`config.mk`:
```
export PLATFORM = ihp-sg13g2
export DESIGN_NAME = digit_serial_adder
export DESIGN_NICKNAME = d
export VERILOG_FILES = /design/src/rtl/digit_serial_adder_pkg.sv /design/src/rtl/digit_serial_adder_digit_adder.sv /design/src/rtl/digit_serial_adder.sv
export SDC_FILE = /design/constraint.sdc
export NUM_CORES = 1
export LEC_CHECK = 0
export BUFFER_PORTS_ARGS = -buffer_cell sg13g2_buf_2
export CAP_MARGIN = 20
export CELL_PAD_IN_SITES_DETAIL_PLACEMENT = 1
export CELL_PAD_IN_SITES_GLOBAL_PLACEMENT = 1
export CORE_ASPECT_RATIO = 0.6
export CORE_UTILIZATION = 53
export CTS_BUF_LIST = sg13g2_buf_2
export DETAILED_ROUTE_END_ITERATION = 6
export GPL_ROUTABILITY_DRIVEN = 0
export GPL_TIMING_DRIVEN = 0
export PLACE_DENSITY_LB_ADDON = 0.1
export SETUP_SLACK_MARGIN = 0.5
export SKIP_CTS_REPAIR_TIMING = 1
export SLEW_MARGIN = 5
export SYNTH_ARGS = -nofsm -noshare
export SYNTH_HDL_FRONTEND = slang
export SYNTH_HIERARCHICAL = 1
export SYNTH_SLANG_ARGS = --single-unit
```
`constraint.sdc`:
```
create_clock -name clk -period 2.5 [get_ports clk]
set_clock_uncertainty 0.2 [all_clocks]
set_input_delay 0.5 -clock clk [delete_from_list [all_inputs] [get_ports clk]]
set_output_delay 0.5 -clock clk [all_outputs]
set_load 0.05 [all_outputs]
```
`src/rtl/digit_serial_adder_pkg.sv`:
```
// Shared types and helpers for the digit-serial arithmetic blocks.
// Holds the control FSM state encoding and the digit-counter sizing rule.
package serial_arith_pkg;

  typedef enum logic [1:0] {
    IDLE = 2'd0,
    RUN  = 2'd1,
    DONE = 2'd2
  } state_e;

  // A single-digit configuration still gets a 1-bit counter.
  function automatic int cnt_width(input int ndig);
    return (ndig > 1) ? $clog2(ndig) : 1;
  endfunction

endpackage

```
`src/rtl/digit_serial_adder_digit_adder.sv`:
```
// Combinational DIGIT-bit ripple adder built from full-adder cells.
// Also exposes the carry into the top bit for signed-overflow detection.
module digit_adder #(
  parameter int DIGIT = 4
) (
  input  logic [DIGIT-1:0] a,
  input  logic [DIGIT-1:0] b,
  input  logic             cin,
  output logic [DIGIT-1:0] sum,
  output logic             cout,
  output logic             c_msb
);

  logic [DIGIT:0] c;

  assign c[0] = cin;

  for (genvar i = 0; i < DIGIT; i++) begin : g_fa
    assign sum[i]   = a[i] ^ b[i] ^ c[i];
    assign c[i + 1] = (a[i] & b[i]) | (c[i] & (a[i] ^ b[i]));
  end

  assign cout  = c[DIGIT];
  assign c_msb = c[DIGIT-1];

endmodule

```
`src/rtl/digit_serial_adder.sv`:
```
// Digit-serial add/subtract: DIGIT bits per clock with a registered carry.
// Valid/ready on both sides; result held in DONE until the consumer takes it.
module digit_serial_adder
  import serial_arith_pkg::*;
#(
  parameter int WIDTH = 32,
  parameter int DIGIT = 4
) (
  input  logic             clk,
  input  logic             rst_n,
  input  logic             in_valid,
  output logic             in_ready,
  input  logic [WIDTH-1:0] a,
  input  logic [WIDTH-1:0] b,
  input  logic             cin,
  input  logic             sub,
  output logic             out_valid,
  input  logic             out_ready,
  output logic [WIDTH-1:0] s,
  output logic             cout,
  output logic             ovf
);

  localparam int NDIG = WIDTH / DIGIT;
  localparam int CW   = cnt_width(NDIG);

  if (WIDTH % DIGIT != 0) begin : g_bad_digit
    $fatal(1, "digit_serial_adder: DIGIT must divide WIDTH");
  end

  state_e           state_q, state_d;
  logic [CW-1:0]    cnt_q, cnt_d;
  logic [WIDTH-1:0] a_q, a_d, b_q, b_d;
  logic             carry_q, carry_d;
  logic [WIDTH-1:0] s_q, s_d;
  logic             cout_q, cout_d, ovf_q, ovf_d;

  logic [DIGIT-1:0] dig_sum;
  logic             dig_cout, dig_cmsb;
  logic [WIDTH-1:0] res_full;
  logic             accept;

  digit_adder #(.DIGIT(DIGIT)) u_digit_adder (
    .a    (a_q[DIGIT-1:0]),
    .b    (b_q[DIGIT-1:0]),
    .cin  (carry_q),
    .sum  (dig_sum),
    .cout (dig_cout),
    .c_msb(dig_cmsb)
  );

  // res_full is the complete result assuming the current digit is the last one.
  if (NDIG == 1) begin : g_one_digit
    assign res_full = dig_sum;
  end else begin : g_multi_digit
    logic [WIDTH-DIGIT-1:0] res_q, res_d;

    assign res_full = {dig_sum, res_q};

    always_comb begin
      res_d = res_q;
      if (state_q == RUN) res_d = res_full[WIDTH-1 -: WIDTH-DIGIT];
    end

    always_ff @(posedge clk or negedge rst_n) begin
      if (!rst_n) res_q <= '0;
      else        res_q <= res_d;
    end
  end

  assign in_ready  = (state_q == IDLE) || ((state_q == DONE) && out_ready);
  assign accept    = in_valid && in_ready;
  assign out_valid = (state_q == DONE);
  assign s         = s_q;
  assign cout      = cout_q;
  assign ovf       = ovf_q;

  // NOTE: every variable gets its hold value first so no path infers a latch.
  always_comb begin
    state_d = state_q;
    cnt_d   = cnt_q;
    a_d     = a_q;
    b_d     = b_q;
    carry_d = carry_q;
    s_d     = s_q;
    cout_d  = cout_q;
    ovf_d   = ovf_q;

    case (state_q)
      IDLE: ;
      RUN: begin
        a_d     = a_q >> DIGIT;
        b_d     = b_q >> DIGIT;
        carry_d = dig_cout;
        cnt_d   = cnt_q + CW'(1);
        if (cnt_q == CW'(NDIG - 1)) begin
          state_d = DONE;
          s_d     = res_full;
          cout_d  = dig_cout;
          ovf_d   = dig_cout ^ dig_cmsb;
        end
      end
      DONE: if (out_ready) state_d = IDLE;
      default: state_d = IDLE;
    endcase

    // Subtraction runs as a + ~b + !cin, so b is inverted once on load.
    if (accept) begin
      state_d = RUN;
      cnt_d   = '0;
      a_d     = a;
      b_d     = b ^ {WIDTH{sub}};
      carry_d = cin ^ sub;
    end
  end

  // NOTE: sequential state uses non-blocking <= so all flops sample pre-edge values.
  // NOTE: operand and result registers are reset too, so s/cout/ovf read 0 after reset.
  always_ff @(posedge clk or negedge rst_n) begin
    if (!rst_n) begin
      state_q <= IDLE;
      cnt_q   <= '0;
      a_q     <= '0;
      b_q     <= '0;
      carry_q <= 1'b0;
      s_q     <= '0;
      cout_q  <= 1'b0;
      ovf_q   <= 1'b0;
    end else begin
      state_q <= state_d;
      cnt_q   <= cnt_d;
      a_q     <= a_d;
      b_q     <= b_d;
      carry_q <= carry_d;
      s_q     <= s_d;
      cout_q  <= cout_d;
      ovf_q   <= ovf_d;
    end
  end

endmodule

```
==> reports/qor.csv, run 1 <==
metric,value,unit
taps,0,
finalHoldViolations,0,
wl_metal4,226,um
wl_metal2,12000,um
setup.worst_path.start_class,flip-flop,
dr.pass1.iters,4,
placed_area,13100,um^2
powerDensity,639,nW/um^2
metal3_length,11600,um
synth_cell_type_count,26,
p_sw_frac,0.276,
drv_slew,0,
start_util,0.541,
worst_pin_slew,0.333,ns
vias,4335,
yosysSeqAreaShare,0.550,
port_buffers,104,
grt_pass1_vias,4966,
nNetsFinal,780,
period_share,0.766,
final_cell_area,13700,um^2
finalSetupViolCount,0,
wl_per_cell,33.5,um
syn-mean-instance-area,23.6,um^2
syn-num-nets,567,
antenna_found_initial,0,
power_leakage,0.537,uW
dp_hpwl,18700,um
vdd_drop_max,5020,uV
route.detailed.drc,0,
hold_path_class,in2reg,
synth_common_cells,"mux2_1 (150), dfrbpq_1 (132), xor2_1 (22)",
cts_buffers,49,
clock_latency,0.42,ns
synth_cells,497,
yosys_register_bits,132,
yosys.area.top_type_share,0.550,
synth_area,11700,um^2
fillers,1260,
clk_pin_slew_worst_paths,0.05,ns
core.rowCount,30,
drv_cap,0,
rsz0062_at_grt,no,
critPathArrivalTime,1.22,ns
relSlewSlack,0.867,
wl,23800,um
die_w,227,um
vias_per_cell,6.09,
syn2layout_area_growth,16.2,%
comb_power_share,0.362,
antennaDiodeCount,0,
p_seq_frac,0.533,
grt_overflow,0,
cts_tree,done,
max_freq,0.522,GHz
clockBufferDepth,3,
grt_pass1_wl,36400,um
final_core_util,0.629,
ioPinCount,106,
crit_path_end_kind,output port,
fin_crit,1.92,ns
layout-drive-gt1-share,0.275,
yosysTopAreaCell,dfrbpq_1,
dp_slack,0.405,ns
synthTopCellsByArea,"dfrbpq_1 (55%), mux2_1 (23%), buf_8 (4.0%), xor2_1 (2.7%), xnor2_1 (2.6%)",
ys.flop_type,dfrbpq_1,
grt_max_degree,17,
antenna_left,0,
worst_slack,0.584,ns
total_power,8720,uW
yosysMostFrequentCell,mux2_1,
yosys_warnings,4,
cp_max_fo,8,
cts.sinks,132,
power_switching,2410,uW
critical_path_class,reg2out,
status,"finished, violations left",
required,1.80,ns
drv_fanout,1,
die_area,34200,um^2
clockRootBuffer,buf_2,
h-tree-depth,5,
p_int,6310,uW
power.share.clock,0.106,
drt_iter0_drc,183,
violations,max-fanout violations,
grt_use_total,0.0949,
die_y,150,um
core,21700,um^2
topRoutingLayerUsed,Metal4,
[cells in the final DEF, fill, tap and decap left out]
master / count
a22oi_1: 2
nand3b_1: 1
nor3_1: 13
o21ai_1: 14
dlygate4sd3_1: 2
nand3_1: 8
a21o_1: 4
nand2_1: 12
or3_1: 14
nor2b_1: 1
and2_1: 8
xor2_1: 22
buf_1: 55
a221oi_1: 15
mux2_1: 150
nand2b_1: 3
and3_1: 1
nor2_2: 1
dfrbpq_1: 132
buf_4: 7
buf_2: 161
nand2b_2: 2
nor2_1: 14
nor2b_2: 3
inv_1: 20
xnor2_1: 21
buf_8: 22
a21oi_1: 4
[registers in the layout, summed over array words and instances (netlist names)]
register / count
a_q: 32
b_q: 32
s: 32
g_multi_digit.res_q: 28
cnt_q: 3
state_q: 2
carry_q: 1
cout: 1
ovf: 1
[power by group through the flow]
stage / combinational (uW) / clock (uW) / sequential, uW
after floorplan: 2000 / 0 / 4950
after global placement: 2960 / 0 / 4680
after detailed placement: 3120 / 0 / 4700
after CTS: 3150 / 927 / 4660
after global routing: 3400 / 1030 / 4740
final: 3150 / 923 / 4650
[stage by stage]
step	cells	hold slack (ns)	setup TNS, ns
floorplan	497	0.0712	0
global placement	601	0.0830	-4.36
detailed placement	655	0.0897	0
CTS	708	0.0321	0
global route	712	-0.00632	0
finish	712	0.0518	0
[cell type report]
class                      count  area [um^2]  area share
timing repair buffer         162         1430       0.105
inverter                      16         87.1     0.00638
sequential                   132         6470       0.473
multi-input combinational    313         4570       0.335
clock buffer                  49          445      0.0325
clock inverter                 4         21.8     0.00159
buffer                        36          635      0.0465
[metal layers]
| metal | vias to the layer above | track usage |
|---|---|---|
| Metal1 | 2271 | - |
| Metal2 | 2018 | 0.218 |
| Metal3 | 46 | 0.167 |
| Metal4 | 0 | 0 |
| Metal5 | - | 0 |
[path summary, 6_finish.rpt]
kind	startpoint	to	slack (ns)	cells after the start
hold reg to reg	a_q[29]	a_q[29]	0.11	2
setup / recovery	state_q[1]	in_ready	0.58	7
hold / removal	a[29]	a_q[29]	0.05	3
max in group asynchronous	rst_n	a_q[31]	1.20	4
min in group asynchronous	rst_n	b_q[7]	0.32	2
setup reg to reg	state_q[0]	b_q[25]	0.68	9
[worst max-delay path, stage by stage, from the launching register on]
cell and delay [ns]:
dfrbpq_1 0.19, buf_8 0.08, nor2b_1 0.10, buf_2 0.09, buf_4 0.09, buf_4 0.11, nor2_2 0.04, buf_8 0.09
[kinds of logic (layout without fill, tap and decap cells)]
| kind of cell | Yosys count | after routing | share of synthesized area |
|---|---|---|---|
| mux | 150 | 150 | 0.232 |
| flops | 132 | 132 | 0.550 |
| simple gates | 81 | 81 | 0.0649 |
| buf+inv | 52 | 267 | 0.0613 |
| xor+xnor | 43 | 43 | 0.0531 |
| compound gates | 39 | 39 | 0.0386 |
Note: power is estimated with default switching activity, not from simulation.
==> run 2, diff against run 1 <==
--- a/config.mk
+++ b/config.mk
@@ -10,7 +10,7 @@
 export CELL_PAD_IN_SITES_DETAIL_PLACEMENT = 1
 export CELL_PAD_IN_SITES_GLOBAL_PLACEMENT = 1
 export CORE_ASPECT_RATIO = 0.6
-export CORE_UTILIZATION = 53
+export CORE_UTILIZATION = 44
 export CTS_BUF_LIST = sg13g2_buf_2
 export DETAILED_ROUTE_END_ITERATION = 6
 export GPL_ROUTABILITY_DRIVEN = 0
==> constraint.sdc (replaced) <==
create_clock -name clk -period 1.6 [get_ports clk]
set_clock_uncertainty 0.2 [all_clocks]
set_input_delay 0.32 -clock clk [delete_from_list [all_inputs] [get_ports clk]]
set_output_delay 0.32 -clock clk [all_outputs]
set_load 0.05 [all_outputs]
==> run 2 against run 1 <==
The flow finishes with violations (max-fanout violations, negative setup slack). Critical path depth is the same. Core utilization up 3.2 points. Final cell count up 19%. Worst hold slack lost 0.017 ns. Combinational power rose by 130%. Design area rose by 27%. First-iteration DRC count increased by 30%. Clock power is 65% higher. Sequential share of layout area fell by 9.6 points. Register-to-register slack worse by 0.70 ns. Global-route usage down 1.1 points. Clock-buffer cell count increased by 1. Critical path type unchanged. Highest routed layer is now Metal5.
==> reports/qor.csv, run 2 (synthesis results as in run 1) <==
metric,value,unit,change
h-tree-depth,5,,unchanged
whs,0.0352,ns,-0.0167 ns
min_path_cells,4,,+1
wl,29900,um,+26%
antenna_found_initial,0,,unchanged
route.detailed.drc,0,,unchanged
metal3_length,12900,um,+11%
clock_latency,0.43,ns,about the same
die_area,39700,um^2,+16%
violations,"max-fanout violations, negative setup slack",,
clk_pin_slew_worst_paths,0.07,ns,+0.02 ns
drv_cap,0,,unchanged
dp.cells,656,,+0.15%
finalSetupViolCount,4,,+4
grt_pass1_vias,4951,,-0.30%
status,"finished, violations left",,
cts_buffers,49,,unchanged
grt_use_total,0.0842,,-0.0107
vdd_drop_max,8340,uV,+66%
nNetsFinal,915,,+17%
period_share,1.10,,
power_leakage,0.660,uW,+23%
drt_iter0_drc,238,,+30%
worst_pin_slew,0.343,ns,+0.00952 ns
critical_path_class,reg2out,,
cp_max_fo,4,,-4
syn2layout_area_growth,47.6,%,
dp_hpwl,19400,um,+3.6%
crit_path_end_kind,output port,,
wl_metal2,16300,um,+36%
layout-drive-gt1-share,0.362,,+0.0867
cts.sinks,132,,unchanged
r2r_cells,12,,+3
start_util,0.448,,-0.0930
final_cell_mix,"mux2_1 (150), buf_2 (136), dfrbpq_1 (93), buf_1 (79), buf_8 (72)",,
core.rowCount,33,,+10%
powerDensity,943,nW/um^2,+48%
wl_per_cell,35.3,um,+5.4%
die_w,246,um,+8.2%
final_common_cell,mux2_1,,
taps,0,,unchanged
fin_crit,1.76,ns,
wl_metal4,678,um,+200%
required,1.08,ns,-0.72 ns
relSlewSlack,0.863,,-0.00380
grt_max_degree,17,,unchanged
clockBufferDepth,3,,unchanged
port_buffers,104,,unchanged
grt_pass1_wl,38200,um,+5.0%
antenna_left,0,,unchanged
fillers,1437,,+14%
finalNonFillerCells,848,,+19%
vias,5076,,+17%
antennaDiodeCount,0,,unchanged
dr.pass1.iters,4,,unchanged
ioPinCount,106,,unchanged
drv_slew,0,,unchanged
critPathArrivalTime,1.24,ns,+0.02 ns
total_power,16300,uW,+87%
vias_per_cell,5.99,,-1.7%
finalHoldViolations,0,,unchanged
grt_overflow,0,,unchanged
rsz0062_at_grt,yes,,
max_freq,0.568,GHz,
core,26200,um^2,+21%
worst_slack,-0.161,ns,-0.745 ns
clockRootBuffer,buf_2,,
setup.worst_path.start_class,flip-flop,,
die_y,162,um,+7.5%
cts_tree,done,,
drv_fanout,1,,unchanged
hold_path_class,in2reg,,
[run 2: changes by cell type in the layout (fill, tap and decap cells not counted), moves of 4 or more]
cell           change
buf_1             +24
buf_16            +34
buf_2             -25
buf_4              -4
buf_8             +50
dfrbpq_1          -39
dfrbpq_2          +39
dlygate4sd3_1     +57
nand2_1            -7
nand2_2            +7
nor2_1             -7
nor2_2             +7
[run 2: report_power, final]
group	switching, uW	internal [uW]	total, uW
registers	780	6690	7470
clock network	898	621	1520
logic	2800	4550	7360
total	4480	11900	16300
[run 2: per-stage QoR]
stage                     area, um^2  setup TNS [ns]   util  worst slack [ns]
after global placement         12800         -101.40  0.489            -0.813
after CTS                      13700          -19.02  0.523            -0.442
final                          17300          -0.213  0.661            -0.161
after detailed placement       13200          -20.52  0.505            -0.440
after global routing           17300          -0.738  0.661            -0.251
after floorplan                11900               0      -             0.328
[run 2: area by class of cell]
| type | count | area, um^2 | area share |
|---|---|---|---|
| Sequential cell | 132 | 6540 | 0.377 |
| Timing Repair Buffer | 297 | 4680 | 0.270 |
| Multi-Input combinational cell | 313 | 4640 | 0.267 |
| Buffer | 36 | 925 | 0.0534 |
| Clock buffer | 50 | 454 | 0.0262 |
| Inverter | 16 | 87.1 | 0.00502 |
| Clock inverter | 4 | 21.8 | 0.00126 |
[run 2: critical path: stages (launching register included)]
cell	delay [ns]
dfrbpq_1	0.22
buf_8	0.09
nor2b_2	0.08
buf_2	0.09
buf_8	0.08
buf_16	0.07
nor2_2	0.07
buf_8	0.10
[run 2: worst paths after layout]
check,from,to,slack (ns)
worst min-delay path,b[0],b_q[0],0.04
max in group asynchronous,rst_n,a_q[24],0.57
worst max-delay path,state_q[1],in_ready,-0.16
worst min register to register,b_q[28],b_q[28],0.11
min in group asynchronous,rst_n,carry_q,0.19
worst max register to register,state_q[1],cnt_q[2],-0.02
[run 2: per-layer routing]
layer	vias to the layer above	track usage	part of all wire
Metal5	-	0	0.0020
Metal4	4	0	0.023
Metal3	84	0.147	0.43
Metal2	2443	0.195	0.54
Metal1	2545	-	-
==> run 3, diff against run 2 <==
--- a/config.mk
+++ b/config.mk
@@ -5,14 +5,14 @@
 export SDC_FILE = /design/constraint.sdc
 export NUM_CORES = 1
 export LEC_CHECK = 0
-export BUFFER_PORTS_ARGS = -buffer_cell sg13g2_buf_2
 export CAP_MARGIN = 20
 export CELL_PAD_IN_SITES_DETAIL_PLACEMENT = 1
 export CELL_PAD_IN_SITES_GLOBAL_PLACEMENT = 1
 export CORE_ASPECT_RATIO = 0.6
-export CORE_UTILIZATION = 44
+export CORE_UTILIZATION = 48
 export CTS_BUF_LIST = sg13g2_buf_2
 export DETAILED_ROUTE_END_ITERATION = 6
+export DONT_BUFFER_PORTS = 1
 export GPL_ROUTABILITY_DRIVEN = 0
 export GPL_TIMING_DRIVEN = 0
 export PLACE_DENSITY_LB_ADDON = 0.1
==> run 3 against run 2 <==
The run ends with negative hold slack, max-fanout violations, negative setup slack unresolved. Via count decreased by 11%. Clock-buffer cell count increased by 1. Non-clock buffer count decreased by 151. Maximum frequency increased by 0.58%. Die area decreased by 6.9%. Critical endpoint unchanged. Largest cell class unchanged.
==> reports/qor.csv, run 3 (synthesis results as in run 1) <==
metric,value,unit,change
period_share,1.09,,-0.00630
die_y,156,um,-3.3%
grt_overflow,0,,unchanged
taps,0,,unchanged
crit_path_end_kind,output port,,
drv_fanout,2,,+1
p_sw_frac,0.275,,+0.000689
total_power,14900,uW,-8.8%
cts.sinks,132,,unchanged
grt_max_degree,133,,+116
core.rowCount,31,,-6.1%
violations,"negative hold slack, max-fanout violations, negative setup slack",,
vdd_drop_max,8550,uV,+2.4%
relSlewSlack,0.725,,-0.138
powerDensity,978,nW/um^2,+3.7%
wl_per_cell,37.7,um,+6.9%
die_w,237,um,-3.7%
hold_path_class,in2async,,
critical_path_class,reg2out,,
max_freq,0.571,GHz,+0.58%
cts_tree,done,,
finalHoldViolations,107,,+107
syn2layout_area_growth,29.8,%,
dp_hpwl,16900,um,-13%
setup.worst_path.start_class,flip-flop,,
vias,4493,,-11%
drv_cap,0,,unchanged
clockRootBuffer,buf_2,,
drt_iter0_drc,255,,+7.1%
port_buffers,0,,-100%
cts_buffers,49,,unchanged
dr.pass1.iters,4,,unchanged
drv_slew,0,,unchanged
clock_latency,0.44,ns,about the same
power_switching,4100,uW,-8.6%
h-tree-depth,5,,unchanged
grt_pass1_vias,4405,,-11%
critPathArrivalTime,1.23,ns,about the same
worst_slack,-0.151,ns,+0.0101 ns
tns,-0.200,ns,+0.0138 ns
p_int,10800,uW,-8.9%
worst_pin_slew,0.689,ns,+0.346 ns
start_util,0.497,,+0.0493
clk_pin_slew_worst_paths,0.09,ns,+0.02 ns
r2r_slack,-0.01,ns,about the same
required,1.08,ns,about the same
final_common_cell,mux2_1,,
cp_max_fo,4,,unchanged
comb_power_share,0.359,,-0.091
finalSetupViolCount,3,,-1
fin_crit,1.75,ns,-0.0101 ns
vias_per_cell,6.44,,+7.5%
nNetsFinal,764,,-17%
ioPinCount,106,,unchanged
power.share.clock,0.102,,+0.009
status,"finished, violations left",,
layout-drive-gt1-share,0.248,,-0.114
antenna_found_initial,0,,unchanged
core,23600,um^2,-9.9%
whs,-0.193,ns,-0.228 ns
antennaDiodeCount,0,,unchanged
final_cell_mix,"mux2_1 (150), dfrbpq_1 (106), buf_2 (67), dlygate4sd3_1 (67), buf_1 (40)",,
clockBufferDepth,3,,unchanged
die_area,37000,um^2,-6.9%
rsz0062_at_grt,yes,,
grt_use_total,0.0829,,-0.00123
dp_slack,-0.438,ns,+0.00205 ns
route.detailed.drc,0,,unchanged
p_seq_frac,0.539,,+0.082
wl,26300,um,-12%
grt_pass1_wl,34100,um,-11%
power_leakage,0.615,uW,-6.9%
antenna_left,0,,unchanged
-- run 3: power groups by stage --
stage / Sequential (uW) / Combinational (uW) / Clock (uW)
final: 8040 / 5350 / 1520
after global placement: 8050 / 3620 / 0
after global routing: 8210 / 5690 / 1690
after floorplan: 7740 / 3200 / 0
after detailed placement: 8080 / 3840 / 0
after CTS: 8010 / 3880 / 1500
-- run 3: routing by layer --
metal   wire (um)  track usage  vias to the layer above
Metal5          0            0                        -
Metal4        503            0                        0
Metal3      12300        0.153                       87
Metal2      13500        0.180                     2171
Metal1          -            -                     2235
-- run 3: final timing paths --
check                      startpoint        to  cells after the start
setup / recovery           state_q[1]  in_ready                      6
hold / removal                  rst_n   b_q[13]                      0
setup reg to reg           state_q[1]  cnt_q[2]                     13
hold reg to reg               a_q[28]   a_q[28]                      2
max in group asynchronous       rst_n   a_q[24]                      1
min in group clk             in_valid  cnt_q[2]                      4
-- run 3: per-stage QoR --
stage	hold slack (ns)	std cells	util	area, um^2
2_1_floorplan	0.0712	497	-	11900
3_3_place_gp	0.0826	497	0.503	11900
3_5_place_dp	0.0899	526	0.512	12100
4_1_cts	-0.221	581	0.533	12600
5_1_grt	-0.171	698	0.646	15300
6_report	-0.193	698	0.646	15300
-- run 3: area by class of cell --
| type | count | area, um^2 |
|---|---|---|
| multi-input combinational | 313 | 4630 |
| inverter | 16 | 87.1 |
| clock buffer | 51 | 463 |
| sequential | 132 | 6510 |
| fill | 1252 | 8370 |
| buffer | 36 | 904 |
| timing repair buffer | 146 | 2630 |
| clock inverter | 4 | 21.8 |
-- run 3: critical path, stage by stage (launching register included) --
cell      delay, ns
dfrbpq_2       0.21
buf_8          0.07
nor2b_1        0.07
buf_2          0.09
buf_8          0.08
buf_8          0.07
nor2_2         0.19
